## config.mk

```make
export PLATFORM = ihp-sg13g2
export DESIGN_NAME = vc_fifo_bank
export DESIGN_NICKNAME = d
export VERILOG_FILES = /design/src/rtl/vc_fifo_pkg.sv /design/src/rtl/vc_fifo_core.sv /design/src/rtl/vc_fifo_bank.sv
export SDC_FILE = /design/constraint.sdc
export NUM_CORES = 1
export LEC_CHECK = 0
export ABC_AREA = 1
export CAP_MARGIN = 10
export CORE_ASPECT_RATIO = 0.8
export CORE_MARGIN = 25
export CORE_UTILIZATION = 40
export DETAILED_ROUTE_END_ITERATION = 7
export DONT_BUFFER_PORTS = 1
export GPL_ROUTABILITY_DRIVEN = 0
export PLACE_DENSITY = 0.62
export SKIP_CTS_REPAIR_TIMING = 1
export SYNTH_ARGS = -nofsm -noshare
export SYNTH_HDL_FRONTEND = slang
export SYNTH_SLANG_ARGS = --single-unit
```

## constraint.sdc

```tcl
create_clock -name clk -period 3.8 [get_ports clk]
set_clock_uncertainty 0.05 [all_clocks]
set_input_delay 0 -clock clk [delete_from_list [all_inputs] [get_ports clk]]
set_output_delay 0 -clock clk [all_outputs]
set_load 0.03 [all_outputs]
```

## src/rtl/vc_fifo_pkg.sv

```systemverilog
// Shared helpers and constants for the virtual-channel FIFO bank.
// Sizing functions, reset-default thresholds and the counter update encoding.
package vc_fifo_pkg;

  typedef enum logic [1:0] {
    CNT_HOLD,
    CNT_INC,
    CNT_DEC
  } cnt_op_e;

  function automatic int unsigned clog2(input int unsigned value);
    int unsigned r;
    r = 0;
    while ((32'd1 << r) < value) r++;
    return r;
  endfunction

  function automatic int unsigned depth_of(input int unsigned addr_w);
    return 32'd1 << addr_w;
  endfunction

  // One extra bit so the counter can represent a completely full FIFO.
  function automatic int unsigned cnt_w_of(input int unsigned addr_w);
    return clog2(depth_of(addr_w)) + 1;
  endfunction

  function automatic int unsigned AF_DEFAULT(input int unsigned depth);
    return depth - 1;
  endfunction

  function automatic int unsigned AE_DEFAULT(input int unsigned depth);
    return (depth > 0) ? 1 : 0;
  endfunction

endpackage

```

## src/rtl/vc_fifo_core.sv

```systemverilog
// Single virtual-channel FIFO: memory, pointers, occupancy counter,
// programmable almost flags, registered read port and sticky error flags.
module vc_fifo_core
  import vc_fifo_pkg::*;
#(
  parameter int unsigned DATA_W = 6,
  parameter int unsigned ADDR_W = 4,
  localparam int unsigned CNT_W = cnt_w_of(ADDR_W)
) (
  input  logic              clk,
  input  logic              i_reset,
  input  logic              i_init,
  input  logic [CNT_W-1:0]  i_umbral_af,
  input  logic [CNT_W-1:0]  i_umbral_ae,
  input  logic              i_wr_en,
  input  logic [DATA_W-1:0] i_data,
  input  logic              i_rd_en,
  output logic [DATA_W-1:0] o_data,
  output logic              o_valid,
  output logic [DATA_W-1:0] o_head,
  output logic              o_full,
  output logic              o_empty,
  output logic              o_almost_full,
  output logic              o_almost_empty,
  output logic              o_overflow_err,
  output logic              o_underflow_err
);

  localparam int unsigned DEPTH = depth_of(ADDR_W);

  logic [DATA_W-1:0] r_mem [DEPTH];
  logic [ADDR_W-1:0] r_wr_ptr;
  logic [ADDR_W-1:0] r_rd_ptr;
  logic [CNT_W-1:0]  r_cnt;
  logic [CNT_W-1:0]  r_af_thr;
  logic [CNT_W-1:0]  r_ae_thr;
  logic [DATA_W-1:0] r_data;
  logic              r_valid;
  logic              r_ovf;
  logic              r_unf;

  logic    w_clear;
  logic    w_full;
  logic    w_empty;
  logic    w_wa;
  logic    w_ra;
  cnt_op_e w_op;

  assign w_clear = i_reset | i_init;
  assign w_full  = (r_cnt == CNT_W'(DEPTH));
  assign w_empty = (r_cnt == '0);
  // A full FIFO still accepts a write when a read frees a slot in the same cycle.
  assign w_wa    = i_wr_en & (~w_full | i_rd_en);
  assign w_ra    = i_rd_en & ~w_empty;

  always_comb begin
    w_op = CNT_HOLD;
    if (w_wa && !w_ra)      w_op = CNT_INC;
    else if (w_ra && !w_wa) w_op = CNT_DEC;
  end

  always_ff @(posedge clk) begin
    if (!w_clear && w_wa) r_mem[r_wr_ptr] <= i_data;
  end

  always_ff @(posedge clk) begin
    if (w_clear) begin
      r_wr_ptr <= '0;
      r_rd_ptr <= '0;
      r_cnt    <= '0;
      r_data   <= '0;
      r_valid  <= 1'b0;
      r_ovf    <= 1'b0;
      r_unf    <= 1'b0;
      r_af_thr <= i_reset ? CNT_W'(AF_DEFAULT(DEPTH)) : i_umbral_af;
      r_ae_thr <= i_reset ? CNT_W'(AE_DEFAULT(DEPTH)) : i_umbral_ae;
    end else begin
      if (w_wa) r_wr_ptr <= r_wr_ptr + ADDR_W'(1);
      if (w_ra) begin
        r_data   <= r_mem[r_rd_ptr];
        r_rd_ptr <= r_rd_ptr + ADDR_W'(1);
      end
      r_valid <= w_ra;
      case (w_op)
        CNT_INC: r_cnt <= r_cnt + CNT_W'(1);
        CNT_DEC: r_cnt <= r_cnt - CNT_W'(1);
        default: r_cnt <= r_cnt;
      endcase
      if (i_wr_en && w_full && !i_rd_en) r_ovf <= 1'b1;
      if (i_rd_en && w_empty)            r_unf <= 1'b1;
    end
  end

  assign o_data          = r_data;
  assign o_valid         = r_valid;
  assign o_head          = r_mem[r_rd_ptr];
  assign o_overflow_err  = r_ovf;
  assign o_underflow_err = r_unf;
  assign o_full          = ~w_clear & w_full;
  assign o_empty         = w_clear | w_empty;
  assign o_almost_full   = ~w_clear & (r_cnt >= r_af_thr) & ~w_full;
  assign o_almost_empty  = ~w_clear & (r_cnt <= r_ae_thr) & ~w_empty;

endmodule

```

## src/rtl/vc_fifo_bank.sv

```systemverilog
// Bank of NUM_VC independent virtual-channel FIFOs sharing only the clock,
// reset and init; per-channel signals are slices of flattened buses.
module vc_fifo_bank
  import vc_fifo_pkg::*;
#(
  parameter int unsigned DATA_W = 6,
  parameter int unsigned ADDR_W = 4,
  parameter int unsigned NUM_VC = 2,
  localparam int unsigned CNT_W = cnt_w_of(ADDR_W)
) (
  input  logic                       clk,
  input  logic                       reset,
  input  logic                       init,
  input  logic [NUM_VC*CNT_W-1:0]    umbral_af,
  input  logic [NUM_VC*CNT_W-1:0]    umbral_ae,
  input  logic [NUM_VC-1:0]          wr_en,
  input  logic [NUM_VC*DATA_W-1:0]   data_in,
  input  logic [NUM_VC-1:0]          rd_en,
  output logic [NUM_VC*DATA_W-1:0]   data_out,
  output logic [NUM_VC-1:0]          valid_out,
  output logic [NUM_VC*DATA_W-1:0]   head_data,
  output logic [NUM_VC-1:0]          full,
  output logic [NUM_VC-1:0]          empty,
  output logic [NUM_VC-1:0]          almost_full,
  output logic [NUM_VC-1:0]          almost_empty,
  output logic [NUM_VC-1:0]          overflow_err,
  output logic [NUM_VC-1:0]          underflow_err
);

  for (genvar v = 0; v < NUM_VC; v++) begin : g_vc
    vc_fifo_core #(
      .DATA_W(DATA_W),
      .ADDR_W(ADDR_W)
    ) u_core (
      .clk            (clk),
      .i_reset        (reset),
      .i_init         (init),
      .i_umbral_af    (umbral_af[v*CNT_W +: CNT_W]),
      .i_umbral_ae    (umbral_ae[v*CNT_W +: CNT_W]),
      .i_wr_en        (wr_en[v]),
      .i_data         (data_in[v*DATA_W +: DATA_W]),
      .i_rd_en        (rd_en[v]),
      .o_data         (data_out[v*DATA_W +: DATA_W]),
      .o_valid        (valid_out[v]),
      .o_head         (head_data[v*DATA_W +: DATA_W]),
      .o_full         (full[v]),
      .o_empty        (empty[v]),
      .o_almost_full  (almost_full[v]),
      .o_almost_empty (almost_empty[v]),
      .o_overflow_err (overflow_err[v]),
      .o_underflow_err(underflow_err[v])
    );
  end

endmodule

```

# After elaboration in Yosys (flattened, before gate mapping)
# Memories as Yosys holds them, arrays and structs flattened. A register that Yosys moved wholly into a read port is not among the register bits.
# Index checks and enable logic that the tools add are counted.
[op_classes]
n_addsub = 8
magnitude_cmp = 4
n_eq_ne = 6
mux = 14
bitwise_logic = 24
n_reduce_logical = 23
[ops]
columns = ["operator", "n"]
rows = [
  ["$pmux 5 s2", 2],
  ["$add 4x1->4 const B", 4],
  ["$mux 4", 4],
  ["$and 1x1->1", 14],
  ["$logic_and 1x1->1", 12],
  ["$add 5x1->5 const B", 2],
  ["$eq 5x5->1 const B", 2],
  ["$ge 5x5->1", 2],
  ["$le 5x5->1", 2],
  ["$logic_not 5->1", 2],
  ["$sub 5x1->5 const B", 2],
  ["$mux 2", 4],
  ["$logic_not 1->1", 7],
  ["$not 1->1", 5],
  ["$or 1x1->1", 5],
  ["$eq 2x1->1 const B", 2],
  ["$eq 2x2->1 const B", 2],
  ["$mux 1", 4],
  ["$reduce_bool 2->1", 2],
]
[word_totals]
ff_bits = 64
mem_bits_rw = 192
inputBits = 39
word_cells = 99
mem_count = 2
[memory_table]
columns = ["name", "words", "width", "read_ports", "rd_ports_with_merged_regs", "wr", "line_no", "source"]
rows = [
  ["g_vc[0].u_core.r_mem", 16, 6, 1, 1, 1, "vc_fifo_core.sv:31", "logic [DATA_W-1:0] r_mem [DEPTH];"],
  ["g_vc[1].u_core.r_mem", 16, 6, 1, 1, 1, "vc_fifo_core.sv:31", ""],
]

# Depth between registers and ports, before layout
# Gate-level depths: netlist of the first run.
[logic_depth]
depth_word = 10
mapped_depth = 13

# Modules after synthesis
# Synthesis of the first run repeated with hierarchy kept, for this count alone.
[hier_totals]
cells_unflattened = 1500
hier_area_um2 = 23416.1
[modules_own_cells]
columns = ["module", "n_inst", "cells_per_inst", "area_each_um2", "seq_area_each_um2"]
rows = [
  ["vc_fifo_core (g_vc[1].u_core)", 1, 753, 11738.9, 6466.5],
  ["vc_fifo_core (g_vc[0].u_core)", 1, 747, 11677.2, 6466.5],
]

# Least setup slack after synthesis of the first run
# OpenSTA, ideal clock, no wires.
[synth_timing]
path_type = "register to register"
from = "reg (tool-made name)"
to = "reg g_vc[1].u_core.r_data[5], read port of g_vc[1].u_core.r_mem"
setup_time_ns = 0.122
arrival_ns = 1.125
required_ns = 3.628
path_slack_ns = 2.503
stages_incl_launch_ff = 10
n_path_buf = 2
period_less_slack_ns = 1.297
cell_sequence = "dfrbpq_1 -> buf_2 -> inv_1 -> buf_2 -> a21oi_1 -> a21oi_1 -> a22oi_1 -> o21ai_1 -> nor2_1 -> nor2_1"
[synth_rtl]
columns = ["item", "line_no", "source"]
rows = [
  ["end: declaration", "vc_fifo_core.sv:37", "logic [DATA_W-1:0] r_data;"],
]

==> impl_metrics.ini, run 1 <==
[sta]
fmax_mhz = 532
tightest_slew_ns = 0.622
grt_setup_unrepaired = no
drv_fanout = 2
finalCritPeriodShare_pct = 49.4
fin_setup_tns_ns = 0
drv_slew = 0
whs_ns = 0.0237
setup_viol_count_final = 0
relSlewSlack_pct = 75.2
hold_violations = 0
layout_min_cycle_time_ns = 1.88

[die]
die_x_um = 321
initial_core_util_pct = 41.1
n_tap_cell = 0
coreArea_um2 = 57200
die_area_um2 = 85600
die_h_um = 267
io_pins = 77
num_rows = 56

[placement]
port-buffer-count = 0
place_hpwl_mm = 36.4

[yosys]
syn_inst = 1513
synthTopCellsByArea = dfrbpq_1 (55%), o21ai_1 (12%), nand2_1 (9.2%), a21oi_1 (4.1%), nand3_1 (4.0%)
yosysSeqAreaShare_pct = 55.1
yosys.area.top_type = dfrbpq_1
yosys.area.top_type_share_pct = 55.1
yosysWarningCount = 1
ys_ff_latch = 264
syn_area_um2 = 23500
synth.avg_cell_area_um2 = 15.5
synthDistinctLibCells = 31

[worst_hold_path]
hold_path_depth = 3
holdPathEnd = g_vc[0].u_core.r_ae_thr[4]
min_from = init
hold_path_class = in2reg

[setup_path]
crit_arrival_ns = 1.83
worstSetupStartpointType = flip-flop
end_kind = primary output
reg2reg_to = g_vc[0].u_core.o_data[0]
r2r_slack_ns = 1.95
crit_path_max_fanout = 8
reg2regPathDepth = 11
worstSetupPathType = reg2out
cp_data_required_time_ns = 3.75

[routing]
drc = 0
drt_iter0_drc = 477
wl_per_cell_um = 25.4
wirelength_mm = 47.2
via_count = 10400
drt-pass1-iter-count = 4
viasPerCell = 5.62
drtAntennaViolNets = 0

[global_route]
grt_usage_pct = 7.07
grt_max_degree = 32
overflow = 0
antenna_found_initial = 0
first_global_vias = 10600
grt_pass1_wl_mm = 72.1

[layout]
antenna_cells = 0
final_layout_size_suffix_gt1_share_pct = 5.54
final_core_util_pct = 48.4
area_delta_synth_final_pct = 17.9
final_nets = 1892

[status]
violations = fanout limit
run_status = complete, but fails checks

[power]
p_leak_nw = 1970
vdd_drop_max_uv = 6040
power.density_nw_per_um2 = 247

[clock_network]
cts_num_sinks = 264
numCtsBuffers = 42
cts_root_buf = buf_8
clock_latency_ns = 0.32
clk_pin_slew_ns = 0.03
h-tree-depth = 3
cts_tree = built
cts_buffer_depth = 3

[run]
maxCapViolations = 0
synth_stat cells (all sizes together):
| cell | instances |
|---|---|
| nor4 | 1 |
| a21oi | 110 |
| nor2 | 55 |
| nand2 | 323 |
| nand2b | 10 |
| a221oi | 5 |
| and2 | 1 |
| and3 | 1 |
| a22oi | 14 |
| inv | 150 |
| nor3 | 19 |
| o21ai | 317 |
| nand3b | 1 |
| tiehi | 1 |
| dfrbpq | 264 |
| nand3 | 104 |
| buf | 118 |
| nand4 | 1 |
| nor2b | 9 |
| a21o | 3 |
| xnor2 | 6 |
logic make-up (layout without fill, tap and decap cells):
group | after synthesis | count (layout) | synth area share, %
and+or+nand+nor | 525 | 525 | 18.2
AOI/OAI and AO/OA | 449 | 449 | 17.7
buffers and inverters | 268 | 350 | 8.62
DFF | 264 | 264 | 55.1
xor gates and xnor gates | 6 | 6 | 0.371
other | 1 | 264 | 0.0309
per-layer routing:
metal	vias to the layer above	track usage, %	routed length [µm]
Metal4	0	0.0147	760
Metal3	120	13.1	23500
Metal5	-	0	0
Metal1	5600	-	-
Metal2	4713	15.4	22900
registers in the layout (all words and copies together), names as in the netlist, named ones only:
register,flops
g_vc.u_core.o_overflow_err,2
g_vc.u_core.r_ae_thr,10
g_vc.u_core.o_valid,2
g_vc.u_core.r_cnt,10
g_vc.u_core.o_underflow_err,2
g_vc.u_core.o_data,12
g_vc.u_core.r_wr_ptr,8
g_vc.u_core.r_rd_ptr,8
g_vc.u_core.r_af_thr,10
g_vc.u_core.r_mem,192
worst max-delay path by stage:
stage	from	to
2_1_floorplan	flip-flop	g_vc[1].u_core.o_data[5]
3_3_place_gp	flip-flop	g_vc[1].u_core.o_data[3]
3_5_place_dp	flip-flop	g_vc[1].u_core.o_data[3]
4_1_cts	flip-flop	head_data[9]
5_1_grt	flip-flop	head_data[8]
6_report	flip-flop	head_data[1]
power by group:
part,switching [mW],internal [mW]
registers,0.0498,3.88
logic,0.252,0.112
clock network,0.860,1.70
total,1.16,5.68
metrics by stage:
step | power [mW] | instance area, µm² | std cells | setup slack, ns
2_1_floorplan | 4.21 | 25400 | 1776 | 2.50
3_5_place_dp | 4.29 | 25000 | 1770 | 1.91
4_1_cts | 6.85 | 27000 | 1819 | 1.87
3_3_place_gp | 4.29 | 25000 | 1770 | 1.95
6_report | 6.85 | 27700 | 1858 | 1.92
5_1_grt | 7.04 | 27700 | 1858 | 1.67
area by class of cell:
| class | count | area [µm²] |
|---|---|---|
| clock buffers | 49 | 2030 |
| fillers | 3380 | 29500 |
| inverters | 150 | 833 |
| multi-input cells | 980 | 8520 |
| flip-flops and latches | 264 | 12900 |
| tie cells | 264 | 1920 |
| repair buffers | 151 | 1450 |
cell usage in the layout, fill, tap and decap left out, drive strengths merged:
cell type    netlist  routed
o21ai            317     317
a21o               3       3
dlygate4sd3        0      39
nand2            323     323
and3               1       1
inv              150     150
nor4               1       1
dfrbpq           264     264
and2               1       1
buf              118     161
a221oi             5       5
tiehi              1     264
nand2b            10      10
nand3            104     104
a21oi            110     110
nor3              19      19
nand3b             1       1
a22oi             14      14
nor2              55      55
nor2b              9       9
xnor2              6       6
nand4              1       1
critical path: stages (launching register included):
cell and delay [ns]:
dfrbpq_1 0.24, inv_1 0.17, buf_1 0.20, buf_1 0.15, buf_1 0.17, a21oi_1 0.09, o21ai_1 0.05, nand3_1 0.09
nand3_1 0.10, nand2_1 0.26
(Power assumes the default switching activity.)
==> run 2, diff against run 1 <==
--- a/config.mk
+++ b/config.mk
@@ -5,7 +5,7 @@
 export SDC_FILE = /design/constraint.sdc
 export NUM_CORES = 1
 export LEC_CHECK = 0
-export ABC_AREA = 1
+export ABC_AREA = 0
 export CAP_MARGIN = 10
 export CORE_ASPECT_RATIO = 0.8
 export CORE_MARGIN = 25
@@ -13,7 +13,7 @@
 export DETAILED_ROUTE_END_ITERATION = 7
 export DONT_BUFFER_PORTS = 1
 export GPL_ROUTABILITY_DRIVEN = 0
-export PLACE_DENSITY = 0.62
+export PLACE_DENSITY = 0.65
 export SKIP_CTS_REPAIR_TIMING = 1
 export SYNTH_ARGS = -nofsm -noshare
 export SYNTH_HDL_FRONTEND = slang
==> constraint.sdc (replaced) <==
create_clock -name clk -period 1.6 [get_ports clk]
set_clock_uncertainty 0.05 [all_clocks]
set_input_delay 0 -clock clk [delete_from_list [all_inputs] [get_ports clk]]
set_output_delay 0 -clock clk [all_outputs]
set_load 0.03 [all_outputs]
==> run 2 against run 1 <==
- the run still ends with fanout limit unresolved
- non-clock buffer count is 24 lower
- clock power is 140% higher
- largest power group unchanged
- global-route usage is 1.1 points lower
- final cell count is 28% lower
- highest routed layer unchanged
- via count is 26% lower
==> impl_metrics.ini, run 2 <==
[power]
p_leak_nw = 2010
power.density_nw_per_um2 = 585
vdd_drop_max_uv = 6000

[setup_path]
critPathSlowestCell = dfrbpq_1
reg2regPathDepth = 5
worst-path-buf-inv = 2
critical_path.cell_chain = buf_2 -> mux4_1 -> a22oi_1 -> nand2_1 -> buf_1
worstSetupPathType = reg2out
r2r_slack_ns = 0.15
crit_arrival_ns = 1.46
cp_top_family = buffers and inverters
crit_path_max_fanout = 5
worstSetupStartpointType = flip-flop
end_kind = primary output
max_stage_delay_ns = 0.27
cp_data_required_time_ns = 1.55
path_depth = 5

[yosys]
synth_most_common_cell = dfrbpq_1
syn_area_um2 = 23100
yosysWarningCount = 1
ys_ff_latch = 264
syn_inst = 1007
yosysSeqAreaShare_pct = 56.0
ys_top_cells_by_count = dfrbpq_1 (264), mux2_1 (204), buf_1 (63)
ys.flop_type = dfrbpq_1
synthDistinctLibCells = 37
synth.avg_cell_area_um2 = 22.9
synthTopCellsByArea = dfrbpq_1 (56%), mux2_1 (16%), mux4_1 (7.9%), buf_1 (2.0%), nand2_1 (1.7%)
yosys.area.top_type_share_pct = 56.0
yosys.area.top_type = dfrbpq_1

[routing]
dr_wl_metal4_um = 161
viasPerCell = 5.74
wirelength_mm = 40.3
wl_metal2_mm = 20.2
wl_per_cell_um = 30.1
drt_iter0_drc = 247
via_count = 7672
drtAntennaViolNets = 0
drt-pass1-iter-count = 4
drc = 0
wl_metal3_mm = 19.9

[sta]
whs_ns = 0.00804
fin_setup_tns_ns = 0
finalCritPeriodShare_pct = 94.2
drv_fanout = 14
tightest_slew_ns = 0.443
fmax_mhz = 664
layout_min_cycle_time_ns = 1.51
drv_slew = 0
relSlewSlack_pct = 82.3
setup_viol_count_final = 0
hold_violations = 0

[layout]
stdcell_count = 1337
final_layout_size_suffix_gt1_share_pct = 8.30
antenna_cells = 0
multiInputGateArea_um2 = 9030
layout_commonest_cell = tiehi
final_nets = 1371
largest_reg_flops = 192
fill_cells = 3063
largest_register = g_vc.u_core.r_mem
regArea_um2 = 12900
final_core_util_pct = 48.6
area_delta_synth_final_pct = 19.4
final_cell_mix = tiehi (264), dfrbpq_1 (263), mux2_1 (204)

[status]
violations = fanout limit
run_status = complete, but fails checks

[clock_network]
cts_num_sinks = 264
numCtsBuffers = 42
clk_pin_slew_ns = 0.03
clock_latency_ns = 0.30
cts_buffer_depth = 3
cts_root_buf = buf_8
cts_tree = built
h-tree-depth = 3

[placement]
place_hpwl_mm = 29.2
placed_cells = 1229
port-buffer-count = 0

[die]
num_rows = 56
coreArea_um2 = 56700
io_pins = 77
n_tap_cell = 0
die_h_um = 265
initial_core_util_pct = 40.7
die_area_um2 = 84400
die_x_um = 319

[global_route]
antenna_found_initial = 0
first_global_vias = 8288
grt_usage_pct = 5.99
grt_pass1_wl_mm = 58.9
overflow = 0
grt_max_degree = 36

[worst_hold_path]
hold_path_class = in2reg
hold_path_depth = 4

[run]
maxCapViolations = 0
[run 2: where the power goes]
part	switching, mW	internal [mW]	total (mW)
sequential	0.0860	9.18	9.27
combinational	0.443	0.398	0.842
clock	2.00	4.03	6.03
total	2.53	13.6	16.1
[run 2: worst min-delay path, stage by stage]
cell and delay, ns:
nand2b_1 0.06, nor2_1 0.06, nand3b_1 0.11, a21oi_1 0.07
[run 2: cell type report]
cell class,count,area share (%)
clock buffers,49,7.35
inverters,18,0.355
multi-input cells,615,32.7
flip-flops and latches,264,46.9
tie cells,264,6.95
repair buffers,127,5.71
[run 2: worst paths after layout]
kind,from,to
worst max-delay path,flip-flop,head_data[9]
worst min register to register,g_vc[0].u_core.r_rd_ptr[3],flip-flop
worst max register to register,g_vc[1].u_core.r_cnt[3],g_vc[1].u_core.r_mem[0][4]
worst min-delay path,rd_en[0],g_vc[0].u_core.r_cnt[2]
[run 2: metal layers]
| metal | GRT usage, % | share of wire (%) | vias up |
|---|---|---|---|
| Metal1 | - | - | 4179 |
| Metal2 | 13.0 | 50 | 3453 |
| Metal3 | 11.1 | 49 | 40 |
| Metal4 | 0 | 0.40 | 0 |
| Metal5 | 0 | 0 | - |
[run 2: logic make-up after synthesis]
group                  count (synthesis)  synth area share (%)
buffers and inverters                127                  4.95
multiplexers                         252                  23.9
AND/OR/NAND/NOR                      246                  9.64
AO/OA/AOI/OAI                         96                  4.14
XOR/XNOR                              21                  1.32
flip-flops                           264                  56.0
other                                  1                0.0314
[run 2: through the flow]
stage,setup slack [ns],instance area [µm²],power (mW)
3_5_place_dp,0.160,24500,10.0
3_3_place_gp,0.183,24500,10.0
5_1_grt,-0.0355,27600,16.6
2_1_floorplan,0.228,25000,9.92
6_report,0.0932,27600,16.1
4_1_cts,-0.0703,26500,16.1
==> run 3, diff against run 2 <==
--- a/config.mk
+++ b/config.mk
@@ -10,11 +10,13 @@
 export CORE_ASPECT_RATIO = 0.8
 export CORE_MARGIN = 25
 export CORE_UTILIZATION = 40
+export CTS_BUF_LIST = sg13g2_buf_4 sg13g2_buf_8
 export DETAILED_ROUTE_END_ITERATION = 7
 export DONT_BUFFER_PORTS = 1
 export GPL_ROUTABILITY_DRIVEN = 0
 export PLACE_DENSITY = 0.65
 export SKIP_CTS_REPAIR_TIMING = 1
+export SKIP_LAST_GASP = 1
 export SYNTH_ARGS = -nofsm -noshare
 export SYNTH_HDL_FRONTEND = slang
 export SYNTH_SLANG_ARGS = --single-unit
==> run 3 against run 2 <==
- non-clock buffer count decreased by 1
- the run still ends with fanout limit unresolved
- largest power group unchanged
- clock power decreased by 35%
- die area unchanged
- critical path type unchanged
==> impl_metrics.ini, run 3 (synthesis gave the netlist of run 2 again) <==
[status]
run_status = complete, but fails checks
violations = fanout limit

[power]
p_leak_nw = 2030
power_frac_comb_pct = 5.9
switchingPower_mw = 2.21
intPower_mw = 11.8
power_frac_clock_pct = 28.1
vdd_drop_max_uv = 6000
seqPwrFrac_pct = 66.0
swShare_pct = 15.7
power.density_nw_per_um2 = 525
p_total_mw = 14.0

[placement]
port-buffer-count = 0
pre_cts_slack_ns = 0.160
place_hpwl_mm = 29.2

[die]
num_rows = 56
initial_core_util_pct = 40.7
n_tap_cell = 0
coreArea_um2 = 56700
io_pins = 77
die_area_um2 = 84400
die_h_um = 265
die_x_um = 319

[routing]
drtAntennaViolNets = 0
drc = 0
drt_iter0_drc = 249
wirelength_mm = 39.9
wl_per_cell_um = 29.9
drt-pass1-iter-count = 4
viasPerCell = 5.73
via_count = 7653

[clock_network]
cts_root_buf = buf_8
numCtsBuffers = 42
cts_tree = built
clk_pin_slew_ns = 0.03
clock_latency_ns = 0.29
cts_num_sinks = 264
h-tree-depth = 3
cts_buffer_depth = 3

[run]
maxCapViolations = 0

[sta]
drv_slew = 0
fmax_mhz = 676
relSlewSlack_pct = 82.0
drv_fanout = 14
finalCritPeriodShare_pct = 92.5
tightest_slew_ns = 0.450
hold_violations = 0
grt_setup_unrepaired = yes
layout_min_cycle_time_ns = 1.48
setup_viol_count_final = 0
setup_slack_ns = 0.120
fin_setup_tns_ns = 0
whs_ns = 0.0170

[setup_path]
reg2reg_to = g_vc[1].u_core.r_mem[0][4]
reg2regPathDepth = 5
critical_path.endpoint = head_data[9]
rr_startpoint = g_vc[1].u_core.r_cnt[3]
cp_top_family = buffers and inverters
worstSetupPathType = reg2out
path_depth = 5
crit_arrival_ns = 1.43
end_kind = primary output
worstSetupStartpointType = flip-flop
worst-path-buf-inv = 2
max_stage_delay_ns = 0.27
r2r_slack_ns = 0.13
cp_data_required_time_ns = 1.55
critical_path.cell_chain = buf_2 -> mux4_1 -> a22oi_1 -> nand2_1 -> buf_1
critPathSlowestCell = dfrbpq_1
crit_path_max_fanout = 5

[global_route]
grtUsagemetal3_pct = 11.1
grt_max_degree = 36
first_global_vias = 8268
grt_use_metal2_pct = 12.9
grt-busiest-layer = Metal2
grt_util_metal4_pct = 0
grt_pass1_wl_mm = 58.6
grt_usage_pct = 5.97
antenna_found_initial = 0
overflow = 0

[layout]
area_delta_synth_final_pct = 15.5
largest_reg_flops = 192
final_nets = 1370
final_cell_mix = tiehi (264), dfrbpq_1 (263), mux2_1 (204)
layout_commonest_cell = tiehi
largest_register = g_vc.u_core.r_mem
fill_cells = 3153
final_layout_size_suffix_gt1_share_pct = 7.86
antenna_cells = 0

[worst_hold_path]
hold_path_class = in2reg
## run 3: routing by layer
| metal | wire length [µm] | vias to the layer above |
|---|---|---|
| Metal2 | 19700 | 3421 |
| Metal3 | 19900 | 61 |
| Metal5 | 0 | - |
| Metal1 | - | 4171 |
| Metal4 | 281 | 0 |
## run 3: final cells by class
| type | instances | area, µm² | share of cell area (%) |
|---|---|---|---|
| Timing Repair Buffer | 126 | 1550 | 5.80 |
| Inverter | 18 | 98.0 | 0.367 |
| Tie cell | 264 | 1920 | 7.18 |
| Clock buffer | 49 | 1160 | 4.33 |
| Multi-Input combinational cell | 615 | 9030 | 33.8 |
| Sequential cell | 264 | 12900 | 48.5 |
## run 3: metrics by stage
stage	utilization [%]	cell area, µm²	std cells
after floorplan	-	25000	1270
after global placement	43.2	24500	1229
after detailed placement	43.2	24500	1229
after CTS	45.3	25700	1278
after global routing	47.1	26700	1336
final	47.1	26700	1336
## run 3: tightest hold or removal path, delay by kind of cell
kind,cells,cell delay [ns]
simple gates,1,0.03
compound gates,3,0.26
buf+inv,1,0.02
## run 3: how the worst min path moves through the flow
stage / start / to / slack (ns) / depth (start not counted)
after floorplan: umbral_ae[1] / g_vc[0].u_core.r_ae_thr[1] / 0.06 / 2
final: rd_en[0] / g_vc[0].u_core.r_cnt[2] / 0.02 / 5
after detailed placement: reset / g_vc[0].u_core.r_ae_thr[2] / 0.01 / 1
after global routing: rd_en[0] / g_vc[0].u_core.r_cnt[2] / 0.01 / 5
after CTS: reset / g_vc[0].u_core.r_ae_thr[2] / -0.32 / 1
after global placement: reset / g_vc[0].u_core.r_af_thr[4] / 0.01 / 1
## run 3: power groups by stage
stage                     clock network (mW)  logic (mW)  registers [mW]
after floorplan                            0       0.613            9.30
after global placement                     0       0.666            9.34
after detailed placement                   0       0.673            9.34
after CTS                               4.02       0.676            9.25
after global routing                    4.25       0.922            9.26
final                                   3.94       0.831            9.25
